[src/rtl/hw_ctrl.sv]
// ---------------------------------------------------------------------------
// HwCtrl -- highway / farm-way junction controller
//
// The highway keeps GREEN for at least LONG_CYC cycles.  Once that minimum
// dwell has elapsed, a car waiting on the farm way starts a SHORT_CYC-cycle
// YELLOW, after which the highway goes RED.  On entry to RED the farm-way
// controller receives a one-cycle invk_fw grant.  The farm-way controller
// hands the junction back by asserting invk_hw, which returns the highway
// to GREEN.  If no hand-back arrives within RED_MAX cycles of RED, the
// sticky fault flag is raised.  The highway nevertheless stays RED until a
// hand-back arrives.
//
// Parameters
//   LONG_CYC  : minimum highway-green dwell in clk cycles (1..2^TW-1)
//   SHORT_CYC : highway-yellow dwell in clk cycles        (1..2^TW-1)
//   RED_MAX   : hand-back watchdog limit in clk cycles    (1..2^TW-1)
//   TW        : width of the internal dwell timer
//
// Ports
//   clk       in   clock, rising-edge active
//   reset     in   synchronous, active-high reset
//   car_on_fw in   farm-way car sensor (synchronous to clk)
//   invk_hw   in   hand-back from the farm-way controller (pulse or level)
//   invk_fw   out  registered 1-cycle pulse in the first RED cycle
//   hw_light  out  highway lamp: 0=RED, 1=GREEN, 2=YELLOW
//   fw_active out  high while the highway is RED
//   fault     out  sticky watchdog flag, cleared only by reset
// ---------------------------------------------------------------------------
module hw_ctrl #(
    parameter int LONG_CYC  = 16,
    parameter int SHORT_CYC = 4,
    parameter int RED_MAX   = 64,
    parameter int TW        = 8
) (
    input  logic       clk,
    input  logic       reset,
    input  logic       car_on_fw,
    input  logic       invk_hw,
    output logic       invk_fw,
    output logic [1:0] hw_light,
    output logic       fw_active,
    output logic       fault
);

    localparam logic [1:0] ST_GREEN  = 2'd0;
    localparam logic [1:0] ST_YELLOW = 2'd1;
    localparam logic [1:0] ST_RED    = 2'd2;

    localparam logic [1:0] LIGHT_RED    = 2'd0;
    localparam logic [1:0] LIGHT_GREEN  = 2'd1;
    localparam logic [1:0] LIGHT_YELLOW = 2'd2;

    localparam logic [TW-1:0] GREEN_LIM  = TW'(LONG_CYC - 1);
    localparam logic [TW-1:0] YELLOW_LIM = TW'(SHORT_CYC - 1);
    localparam logic [TW-1:0] RED_LIM    = TW'(RED_MAX - 1);

    logic [1:0]    state;
    logic [1:0]    state_nxt;
    logic [TW-1:0] cnt;
    logic [TW-1:0] cnt_lim;
    logic          green_done;
    logic          yellow_done;
    logic          red_return;
    logic          wd_expire;

    // The timer stops at the limit of whichever state we are in.  It must
    // never wrap, because the GREEN exit test and the watchdog test both
    // look for cnt sitting exactly on that limit.
    always_comb begin
        cnt_lim = GREEN_LIM;
        case (state)
            ST_YELLOW: cnt_lim = YELLOW_LIM;
            ST_RED:    cnt_lim = RED_LIM;
            default:   cnt_lim = GREEN_LIM;
        endcase
    end

    // Transition conditions.  Each condition is qualified by the state it
    // belongs to, so car_on_fw is only acted on in GREEN and invk_hw is only
    // acted on in RED.  Nothing is latched from the other states.  A
    // hand-back in the same cycle as the watchdog limit wins, so that cycle
    // does not count as an expiry.
    always_comb begin
        green_done  = (state == ST_GREEN)  && (cnt == GREEN_LIM) && car_on_fw;
        yellow_done = (state == ST_YELLOW) && (cnt == YELLOW_LIM);
        red_return  = (state == ST_RED)    && invk_hw;
        wd_expire   = (state == ST_RED)    && (cnt == RED_LIM) && !invk_hw;
    end

    // Next-state selection.  The three conditions are mutually exclusive
    // because each one requires a different current state.
    always_comb begin
        state_nxt = state;
        if (green_done) begin
            state_nxt = ST_YELLOW;
        end else if (yellow_done) begin
            state_nxt = ST_RED;
        end else if (red_return) begin
            state_nxt = ST_GREEN;
        end
    end

    // State, timer, grant pulse and sticky fault.
    // - The timer restarts at 0 whenever the state is about to change, so it
    //   reads 0 in the first cycle of every state.
    // - invk_fw is registered from the YELLOW exit, which makes it high in
    //   exactly the first RED cycle.
    // - fault is only ever set here; reset is the only thing that clears it.
    always_ff @(posedge clk) begin
        if (reset) begin
            state   <= ST_GREEN;
            cnt     <= '0;
            invk_fw <= 1'b0;
            fault   <= 1'b0;
        end else begin
            state <= state_nxt;
            if (state_nxt != state) begin
                cnt <= '0;
            end else if (cnt != cnt_lim) begin
                cnt <= cnt + 1'b1;
            end
            invk_fw <= yellow_done;
            if (wd_expire) begin
                fault <= 1'b1;
            end
        end
    end

    // The lamp and fw_active are decoded purely from the state register,
    // so no input reaches an output without first passing through a flop.
    always_comb begin
        hw_light = LIGHT_GREEN;
        case (state)
            ST_YELLOW: hw_light = LIGHT_YELLOW;
            ST_RED:    hw_light = LIGHT_RED;
            default:   hw_light = LIGHT_GREEN;
        endcase
        fw_active = (state == ST_RED);
    end

endmodule

[config.mk]
export PLATFORM = ihp-sg13g2
export DESIGN_NAME = hw_ctrl
export DESIGN_NICKNAME = d
export VERILOG_FILES = /design/src/rtl/hw_ctrl.sv
export SDC_FILE = /design/constraint.sdc
export NUM_CORES = 1
export LEC_CHECK = 0
export ABC_AREA = 0
export BUFFER_PORTS_ARGS = -buffer_cell sg13g2_buf_2
export CORE_AREA = 17 17 80 83
export DETAILED_ROUTE_END_ITERATION = 6
export DIE_AREA = 0 0 97 100
export GPL_TIMING_DRIVEN = 1
export PLACE_DENSITY = 0.64
export SETUP_SLACK_MARGIN = 0.5
export SLEW_MARGIN = 10
export SYNTH_ARGS = -nofsm -noshare
export SYNTH_HDL_FRONTEND = slang
export SYNTH_SLANG_ARGS = --single-unit
[constraint.sdc]
create_clock -name clk -period 1.8 [get_ports clk]
set_input_delay 0.36 -clock clk [delete_from_list [all_inputs] [get_ports clk]]
set_output_delay 0.36 -clock clk [all_outputs]
set_load 0.03 [all_outputs]
==> results of run 1 <==
## worst reg2reg max path: cells and delay by family, from the launching register on
family / cells / stage delay [ps]
AND/OR/NAND/NOR: 3 / 590
AO/OA/AOI/OAI: 1 / 220
flip-flops: 1 / 250
## cell families (layout without fill, tap and decap cells)
kind of cell,after synthesis,count (layout),synth area share
AO/OA/AOI/OAI,22,22,0.172
XOR/XNOR,1,1,0.0108
flip-flops,12,12,0.438
other,1,12,0.00541
buffers and inverters,5,15,0.0379
AND/OR/NAND/NOR,42,42,0.307
multiplexers,2,2,0.0284
## Yosys cell counts (all sizes together)
cell and n:
a21oi 12, dfrbpq 12, nand2 7, nor4 6, nand3 5, a21o 4, nor2 4, nor3 4
or2 4, a221oi 3, inv 3, o21ai 3, and2 2, buf 2, mux2 2, nand2b 2
nand3b 2, nand4 2, nor2b 2, and4 1, or4 1, tiehi 1, xor2 1
## where the power goes
| part | internal [mW] | switching [mW] |
|---|---|---|
| Combinational | 0.00546 | 0.00893 |
| Sequential | 0.363 | 0.00436 |
| Clock | 0.0334 | 0.0517 |
## path summary, 6_finish.rpt
check                         to  slack (ps)  cells past startpoint
min           fault$_SDFFE_PP0P_         300                      2
max reg2reg  cnt[4]$_SDFFE_PP0P_         630                      4
max          cnt[4]$_SDFFE_PP0P_         630                      4
min reg2reg   fault$_SDFFE_PP0P_         300                      2
## area by class of cell
type | instances | area [µm²]
Clock buffer | 3 | 27.2
Fill cell | 250 | 2270
Inverter | 3 | 18.1
Multi-Input combinational cell | 67 | 700
Sequential cell | 12 | 588
Tie cell | 12 | 87.1
Timing Repair Buffer | 9 | 79.8
## metal layers
metal   global-route usage  up-vias  routed length, µm
Metal5                   0        -                  0
Metal2               0.103      300               1280
Metal1                   -      354                  -
Metal3              0.0433       18                863
Metal4                   0        0                 74
## sequential cells by signal, summed over array words and instances (netlist names)
signal,flops
cnt,8
invk_fw,1
state,2
fault,1
## cells in the final DEF, fill, tap and decap left out, drive strengths merged
master  instances
a21o            4
a21oi          12
a221oi          3
and2            2
and4            1
buf            12
dfrbpq         12
inv             3
mux2            2
nand2           7
nand2b          2
nand3           5
nand3b          2
nand4           2
nor2            4
nor2b           2
nor3            4
nor4            6
o21ai           3
or2             4
or4             1
tiehi          12
xor2            1
==> flow_metrics.env, run 1 <==
export IMPL_outcome="finished clean"
export IMPL_p_per_area_nw_per_um2=311
export IMPL_die_y_um=100
export IMPL_dp_cells=103
export IMPL_gp_congestion=0.436
export IMPL_dr_pass1_iters=4
export IMPL_worst_path_buf_inv=0
export IMPL_endpoint_kind="register"
export IMPL_crit_start="cnt[3]$_SDFFE_PP0P_"
export IMPL_antenna_found_initial=0
export IMPL_cts_tree="built"
export IMPL_vias=672
export IMPL_dp_hpwl_um=1760
export IMPL_ys_types=27
export IMPL_min_from="fault$_SDFFE_PP0P_"
export IMPL_synth_area_um2=1340
export IMPL_final_setup_tns_ps=0
export IMPL_clkTransAtPathRegs_ps=60
export IMPL_gr_total_overflow=0
export IMPL_drive_above_1_share=0.160
export IMPL_dp_slack_ps=636
export IMPL_fin_skew_ps=0.751
export IMPL_critPathKind="reg -> reg"
export IMPL_critPathMaxFanout=8
export IMPL_maxSlewViolCount=0
export IMPL_wl_per_cell_um=21.0
export IMPL_grt_pass1_wl_um=3470
export IMPL_dpl_cell_area_um2=1470
export IMPL_slew_headroom=0.870
export IMPL_crit_slowest_cell="and4_1"
export IMPL_final_hold_violation_count=0
export IMPL_setup_viol=0
export IMPL_ctsHoldBuffers=0
export IMPL_n_tap_cell=0
export IMPL_core_um2=3770
export IMPL_syn_area_per_cell_um2=15.8
export IMPL_cts_inserted_buffers=3
export IMPL_nNetsFinal=112
export IMPL_grt_usage=0.0343
export IMPL_worst_setup_path_start_kind="register"
export IMPL_critPathMaxStageDelay_ps=310
export IMPL_leakage_nw=144
export IMPL_final_cell_count_no_fill=106
export IMPL_whs_ps=298
export IMPL_worstPathArrival_ps=1220
export IMPL_rsz0062_at_grt="false"
export IMPL_fin_area_um2=1500
export IMPL_grt_pass1_vias=593
export IMPL_clock_root_buffer="buf_2"
export IMPL_max_cap_violations=0
export IMPL_drcViolationCount=0
export IMPL_cp_required_ps=1850
export IMPL_area_delta_synth_final_pct=11.9
export IMPL_ir_drop_mv=1.25
export IMPL_grt_max_degree=9
export IMPL_drv_fanout=0
export IMPL_seq_area_frac_synth=0.438
export IMPL_cts_setup_buffers=0
export IMPL_die_x_um=97
export IMPL_synth_area_leaders="dfrbpq_1 (44%), a21oi_1 (8.1%), nor4_1 (4.1%), nand2_1 (3.8%), a21o_1 (3.8%)"
export IMPL_h_tree_depth=1
export IMPL_r2r_start="cnt[3]$_SDFFE_PP0P_"
export IMPL_netlist_instances=85
export IMPL_ant_nets=0
export IMPL_finalCriticalPeriod_ps=1170
export IMPL_crit_family="simple AND/OR/NAND/NOR gates"
export IMPL_start_util=0.355
export IMPL_finalWorstSetupSlack_ps=626
export IMPL_total_power_uw=467
export IMPL_tightest_slew_ps=327
export IMPL_yosys_register_bits=12
export IMPL_clock_fmax_ghz=0.852
export IMPL_cts_sinks=12
export IMPL_die_area_um2=9700
export IMPL_yosysWarningCount=1
export IMPL_yosysTopAreaCell="dfrbpq_1"
export IMPL_drt_iter0_markers=95
export IMPL_io_pins=9
export IMPL_hold_path_class="reg -> reg"
export IMPL_postCtsResizedCells=0
export IMPL_avgViaCountPerCell=6.34
export IMPL_io_buffers=8
export IMPL_insertedDiodeCount=0
export IMPL_row_count=16
export IMPL_wirelength_um=2220
export IMPL_synth_top_area_share=0.438
export IMPL_path_cells="and4_1, nand3_1, a21oi_1, nor4_1"
export IMPL_cts_buffer_depth=2
export IMPL_clock_latency_ps=170
export IMPL_final_util=0.398
export IMPL_finalCritPeriodShare=0.652
Note: power is estimated with default switching activity, not from simulation.
==> inputs of run 2 (changes only) <==
==> constraint.sdc (replaced) <==
create_clock -name clk -period 1.1 [get_ports clk]
set_input_delay 0.22 -clock clk [delete_from_list [all_inputs] [get_ports clk]]
set_output_delay 0.22 -clock clk [all_outputs]
set_load 0.03 [all_outputs]
==> flow_metrics.env, run 2 (synthesis results as in run 1) <==
export IMPL_dp_slack_ps=130
export IMPL_dpl_cell_area_um2=1530
export IMPL_maxSlewViolCount=0
export IMPL_io_pins=9
export IMPL_setup_viol=0
export IMPL_vias=822
export IMPL_clock_root_buffer="buf_2"
export IMPL_gp_congestion=0.453
export IMPL_drcViolationCount=0
export IMPL_layout_commonest_cell="buf_1"
export IMPL_io_buffers=8
export IMPL_antenna_found_initial=0
export IMPL_die_y_um=100
export IMPL_grt_usage=0.0408
export IMPL_gr_total_overflow=0
export IMPL_clkTransAtPathRegs_ps=80
export IMPL_tightest_slew_ps=185
export IMPL_dr_pass1_iters=4
export IMPL_area_delta_synth_final_pct=50.1
export IMPL_grt_max_degree=9
export IMPL_drt_metal2_wl_um=1770
export IMPL_wirelength_um=3110
export IMPL_multi_input_area_um2=787
export IMPL_regMostFlops="cnt"
export IMPL_final_setup_tns_ps=0
export IMPL_critPathMaxStageDelay_ps=220
export IMPL_outcome="finished clean"
export IMPL_die_x_um=97
export IMPL_rsz0062_at_grt="true"
export IMPL_row_count=16
export IMPL_fin_skew_ps=8.12
export IMPL_insertedDiodeCount=0
export IMPL_wl_metal3_um=1270
export IMPL_finalCriticalPeriod_ps=1030
export IMPL_worstPathArrival_ps=1060
export IMPL_dp_hpwl_um=1870
export IMPL_drt_iter0_markers=45
export IMPL_cts_buffer_depth=2
export IMPL_critPathKind="reg -> reg"
export IMPL_whs_ps=199
export IMPL_crit_family="simple AND/OR/NAND/NOR gates"
export IMPL_worst_path_buf_inv=1
export IMPL_clock_latency_ps=170
export IMPL_critPathMaxFanout=6
export IMPL_ant_nets=0
export IMPL_fin_area_um2=2010
export IMPL_final_util=0.533
export IMPL_cp_required_ps=1130
export IMPL_leakage_nw=124
export IMPL_hold_path_class="in -> reg"
export IMPL_grt_pass1_vias=748
export IMPL_fill_cells=214
export IMPL_drive_above_1_share=0.343
export IMPL_finalWorstSetupSlack_ps=70.2
export IMPL_ir_drop_mv=6.76
export IMPL_h_tree_depth=1
export IMPL_biggestRegsByFlops="cnt x8, state x2"
export IMPL_drv_fanout=0
export IMPL_clock_fmax_ghz=0.971
export IMPL_slew_headroom=0.926
export IMPL_crit_slowest_cell="dfrbpq_2"
export IMPL_seqCellArea_um2=606
export IMPL_avgViaCountPerCell=6.00
export IMPL_die_area_um2=9700
export IMPL_p_per_area_nw_per_um2=395
export IMPL_final_cell_mix="buf_1 (25), tiehi (12), dfrbpq_2 (10), buf_2 (9), a21oi_1 (8)"
export IMPL_cts_inserted_buffers=3
export IMPL_nNetsFinal=142
export IMPL_ctsHoldBuffers=0
export IMPL_dr_wl_metal4_um=63
export IMPL_finalCritPeriodShare=0.936
export IMPL_grt_pass1_wl_um=4280
export IMPL_cts_tree="built"
export IMPL_cts_sinks=12
export IMPL_n_tap_cell=0
export IMPL_final_hold_violation_count=0
export IMPL_endpoint_kind="register"
export IMPL_max_cap_violations=0
export IMPL_worst_setup_path_start_kind="register"
export IMPL_largest_register_ffs=8
export IMPL_core_um2=3770
export IMPL_path_cells="buf_2, nor2b_2, mux2_2, a21oi_1, nor4_2"
export IMPL_start_util=0.355
export IMPL_wl_per_cell_um=22.7
## run 2: changes by cell type in the layout (fill, tap and decap cells not counted), sizes merged
cell | previous run | this run
buf | 12 | 43
## run 2: path summary, 6_finish.rpt
| path | from | end | slack, ps | depth (start not counted) |
|---|---|---|---|---|
| max | state[0]$_SDFF_PP0_ | cnt[2]$_SDFFE_PP0P_ | 70 | 5 |
| min | reset | state[0]$_SDFF_PP0_ | 200 | 2 |
| max reg2reg | state[0]$_SDFF_PP0_ | cnt[2]$_SDFFE_PP0P_ | 70 | 5 |
| min reg2reg | state[0]$_SDFF_PP0_ | state[0]$_SDFF_PP0_ | 330 | 2 |
## run 2: metal layers
metal	vias to the layer above	share of wire	global-route usage
Metal5	-	0	0
Metal3	17	0.41	0.0657
Metal2	388	0.57	0.103
Metal1	417	-	-
Metal4	0	0.020	0
## run 2: cell type report
cell class	count	area share
clock buffers	4	0.0171
inverters	3	0.0108
multi-input cells	67	0.391
flip-flops and latches	12	0.301
tie cells	12	0.0433
repair buffers	39	0.236
## run 2: what timing repair did
action                                  4_1_cts  5_1_grt
gates resized for setup                      14       17
pin swaps                                     2       15
setup buffers                                11       14
endpoints found under the setup margin       17       17
## run 2: stage by stage
| stage | power (mW) | std cells |
|---|---|---|
| 3_5_place_dp | 0.638 | 108 |
| 5_1_grt | 0.819 | 137 |
| 6_report | 0.795 | 137 |
| 4_1_cts | 0.793 | 123 |
| 2_1_floorplan | 0.628 | 96 |
| 3_3_place_gp | 0.638 | 108 |
## run 2: power breakdown
group          total, mW  switching, mW  internal (mW)
clock              0.161         0.0964         0.0649
combinational     0.0332         0.0209         0.0123
sequential         0.601        0.00500          0.596
total              0.795          0.122          0.673
==> inputs of run 3 (changes only) <==
--- a/config.mk
+++ b/config.mk
@@ -11,9 +11,10 @@
 export DETAILED_ROUTE_END_ITERATION = 6
 export DIE_AREA = 0 0 97 100
 export GPL_TIMING_DRIVEN = 1
-export PLACE_DENSITY = 0.64
+export PLACE_DENSITY = 0.66
 export SETUP_SLACK_MARGIN = 0.5
 export SLEW_MARGIN = 10
 export SYNTH_ARGS = -nofsm -noshare
 export SYNTH_HDL_FRONTEND = slang
 export SYNTH_SLANG_ARGS = --single-unit
+export TNS_END_PERCENT = 5
==> constraint.sdc (replaced) <==
create_clock -name clk -period 0.9 [get_ports clk]
set_input_delay 0.18 -clock clk [delete_from_list [all_inputs] [get_ports clk]]
set_output_delay 0.18 -clock clk [all_outputs]
set_load 0.03 [all_outputs]
==> flow_metrics.env, run 3 (synthesis results as in run 1) <==
export IMPL_finalWorstSetupSlack_ps=-63.9
export IMPL_core_um2=3770
export IMPL_drt_iter0_markers=89
export IMPL_grt_pass1_vias=793
export IMPL_r2r_cells=5
export IMPL_violations="setup timing"
export IMPL_grt_use_metal4=0.00266
export IMPL_drv_fanout=0
export IMPL_fin_area_um2=1990
export IMPL_area_delta_synth_final_pct=48.2
export IMPL_cts_tree="built"
export IMPL_gr_total_overflow=0
export IMPL_clock_root_buffer="buf_2"
export IMPL_ir_drop_mv=4.14
export IMPL_use_metal2=0.133
export IMPL_biggestRegsByFlops="cnt x8, state x2"
export IMPL_vias=811
export IMPL_final_hold_violation_count=0
export IMPL_hold_path_class="in -> reg"
export IMPL_io_pins=9
export IMPL_worst_setup_path_start_kind="register"
export IMPL_gp_congestion=0.436
export IMPL_regMostFlops="cnt"
export IMPL_multi_input_area_um2=789
export IMPL_critPathMaxFanout=4
export IMPL_antenna_found_initial=0
export IMPL_rsz0062_at_grt="true"
export IMPL_critPathKind="reg -> reg"
export IMPL_maxSlewViolCount=0
export IMPL_outcome="complete, but fails checks"
export IMPL_nNetsFinal=145
export IMPL_total_power_uw=959
export IMPL_rrSetupSlack_ps=-60
export IMPL_seqCellArea_um2=604
export IMPL_h_tree_depth=1
export IMPL_min_delay_path_depth=2
export IMPL_cts_inserted_buffers=3
export IMPL_min_from="reset"
export IMPL_fin_skew_ps=5.28
export IMPL_drive_above_1_share=0.367
export IMPL_cts_sinks=12
export IMPL_cts_buffer_depth=2
export IMPL_path_cells="buf_8, nand3b_1, nand3b_1, a21oi_2, nor3_1"
export IMPL_avgViaCountPerCell=5.83
export IMPL_clock_latency_ps=170
export IMPL_final_util=0.526
export IMPL_endpoint_kind="register"
export IMPL_grt_pass1_wl_um=4870
export IMPL_wl_per_cell_um=22.2
export IMPL_slew_headroom=0.931
export IMPL_r2r_end="cnt[7]$_SDFFE_PP0P_"
export IMPL_insertedDiodeCount=0
export IMPL_die_x_um=97
export IMPL_final_cell_mix="buf_1 (21), buf_2 (14), tiehi (12), dfrbpq_2 (9), a21oi_1 (8)"
export IMPL_setup_viol=14
export IMPL_max_cap_violations=0
export IMPL_worstPathArrival_ps=1020
export IMPL_die_area_um2=9700
export IMPL_io_buffers=8
export IMPL_leakage_nw=122
export IMPL_critPathMaxStageDelay_ps=220
export IMPL_layout_commonest_cell="buf_1"
export IMPL_p_per_area_nw_per_um2=483
export IMPL_grt_max_degree=7
export IMPL_path_common_cell="nand3b_1"
export IMPL_finalCriticalPeriod_ps=964
export IMPL_grt_busiest_layer="Metal2"
export IMPL_crit_slowest_cell="dfrbpq_2"
export IMPL_wirelength_um=3080
export IMPL_n_tap_cell=0
export IMPL_ctsHoldBuffers=0
export IMPL_finalCritPeriodShare=1.07
export IMPL_ant_nets=0
export IMPL_largest_register_ffs=8
export IMPL_tightest_slew_ps=172
export IMPL_hold_end="state[0]$_SDFF_PP0_"
export IMPL_start_util=0.355
export IMPL_dr_pass1_iters=4
export IMPL_dp_hpwl_um=2170
export IMPL_clkTransAtPathRegs_ps=70
export IMPL_use_metal3=0.0627
export IMPL_dpl_cell_area_um2=1700
export IMPL_cp_required_ps=960
export IMPL_r2r_start="cnt[1]$_SDFFE_PP0P_"
export IMPL_row_count=16
export IMPL_clock_fmax_ghz=1.04
export IMPL_die_y_um=100
export IMPL_fill_cells=224
export IMPL_grt_usage=0.0468
export IMPL_drcViolationCount=0
## run 3: cell types whose count changed in the layout (fill, tap and decap cells not counted), sizes merged
cell  previous run  this run
buf             43        45
## run 3: routing by layer
layer	up-vias	wire (µm)
Metal1	421	-
Metal2	365	1850
Metal3	25	1090
Metal4	0	132
Metal5	-	0
## run 3: repair_timing
action,CTS,global route
pin swaps,12,9
gates resized for setup,29,11
setup endpoints to repair,17,17
setup buffers,3,0
## run 3: where the power goes
part / total (mW) / internal (mW) / switching (mW)
registers: 0.736 / 0.730 / 0.00682
logic: 0.0500 / 0.0228 / 0.0272
clock network: 0.173 / 0.0668 / 0.106
## run 3: area by class of cell
type,instances,area share
flip-flops and latches,12,0.304
tie cells,12,0.0438
repair buffers,42,0.232
clock buffers,3,0.0137
multi-input cells,67,0.397
inverters,3,0.00913
## run 3: worst max path at each step
stage	start	endpoint	slack, ps	depth (start not counted)
detailed placement	cnt[1]$_SDFFE_PP0P_	cnt[4]$_SDFFE_PP0P_	-80	5
floorplan	state[1]$_SDFF_PP0_	cnt[6]$_SDFFE_PP0P_	-50	4
global route	cnt[2]$_SDFFE_PP0P_	cnt[7]$_SDFFE_PP0P_	-140	5
CTS	cnt[2]$_SDFFE_PP0P_	cnt[5]$_SDFFE_PP0P_	-40	6
finish	cnt[1]$_SDFFE_PP0P_	cnt[7]$_SDFFE_PP0P_	-60	5
global placement	cnt[1]$_SDFFE_PP0P_	cnt[4]$_SDFFE_PP0P_	-70	5
## run 3: critical path: cells and delay by family, from the launching register on
family          cells  cell delay (ps)
simple gates        3              390
flops               1              220
buf+inv             1               80
compound gates      1              160
## run 3: through the flow
stage,instances,hold slack [ps],setup slack (ps),TNS [ps]
final,139,167,-63.9,-515
after CTS,139,153,-35.9,-285
after floorplan,96,233,-50.1,-329
after global routing,139,157,-140,-1550
after detailed placement,133,288,-81.9,-423
after global placement,133,278,-72.0,-321
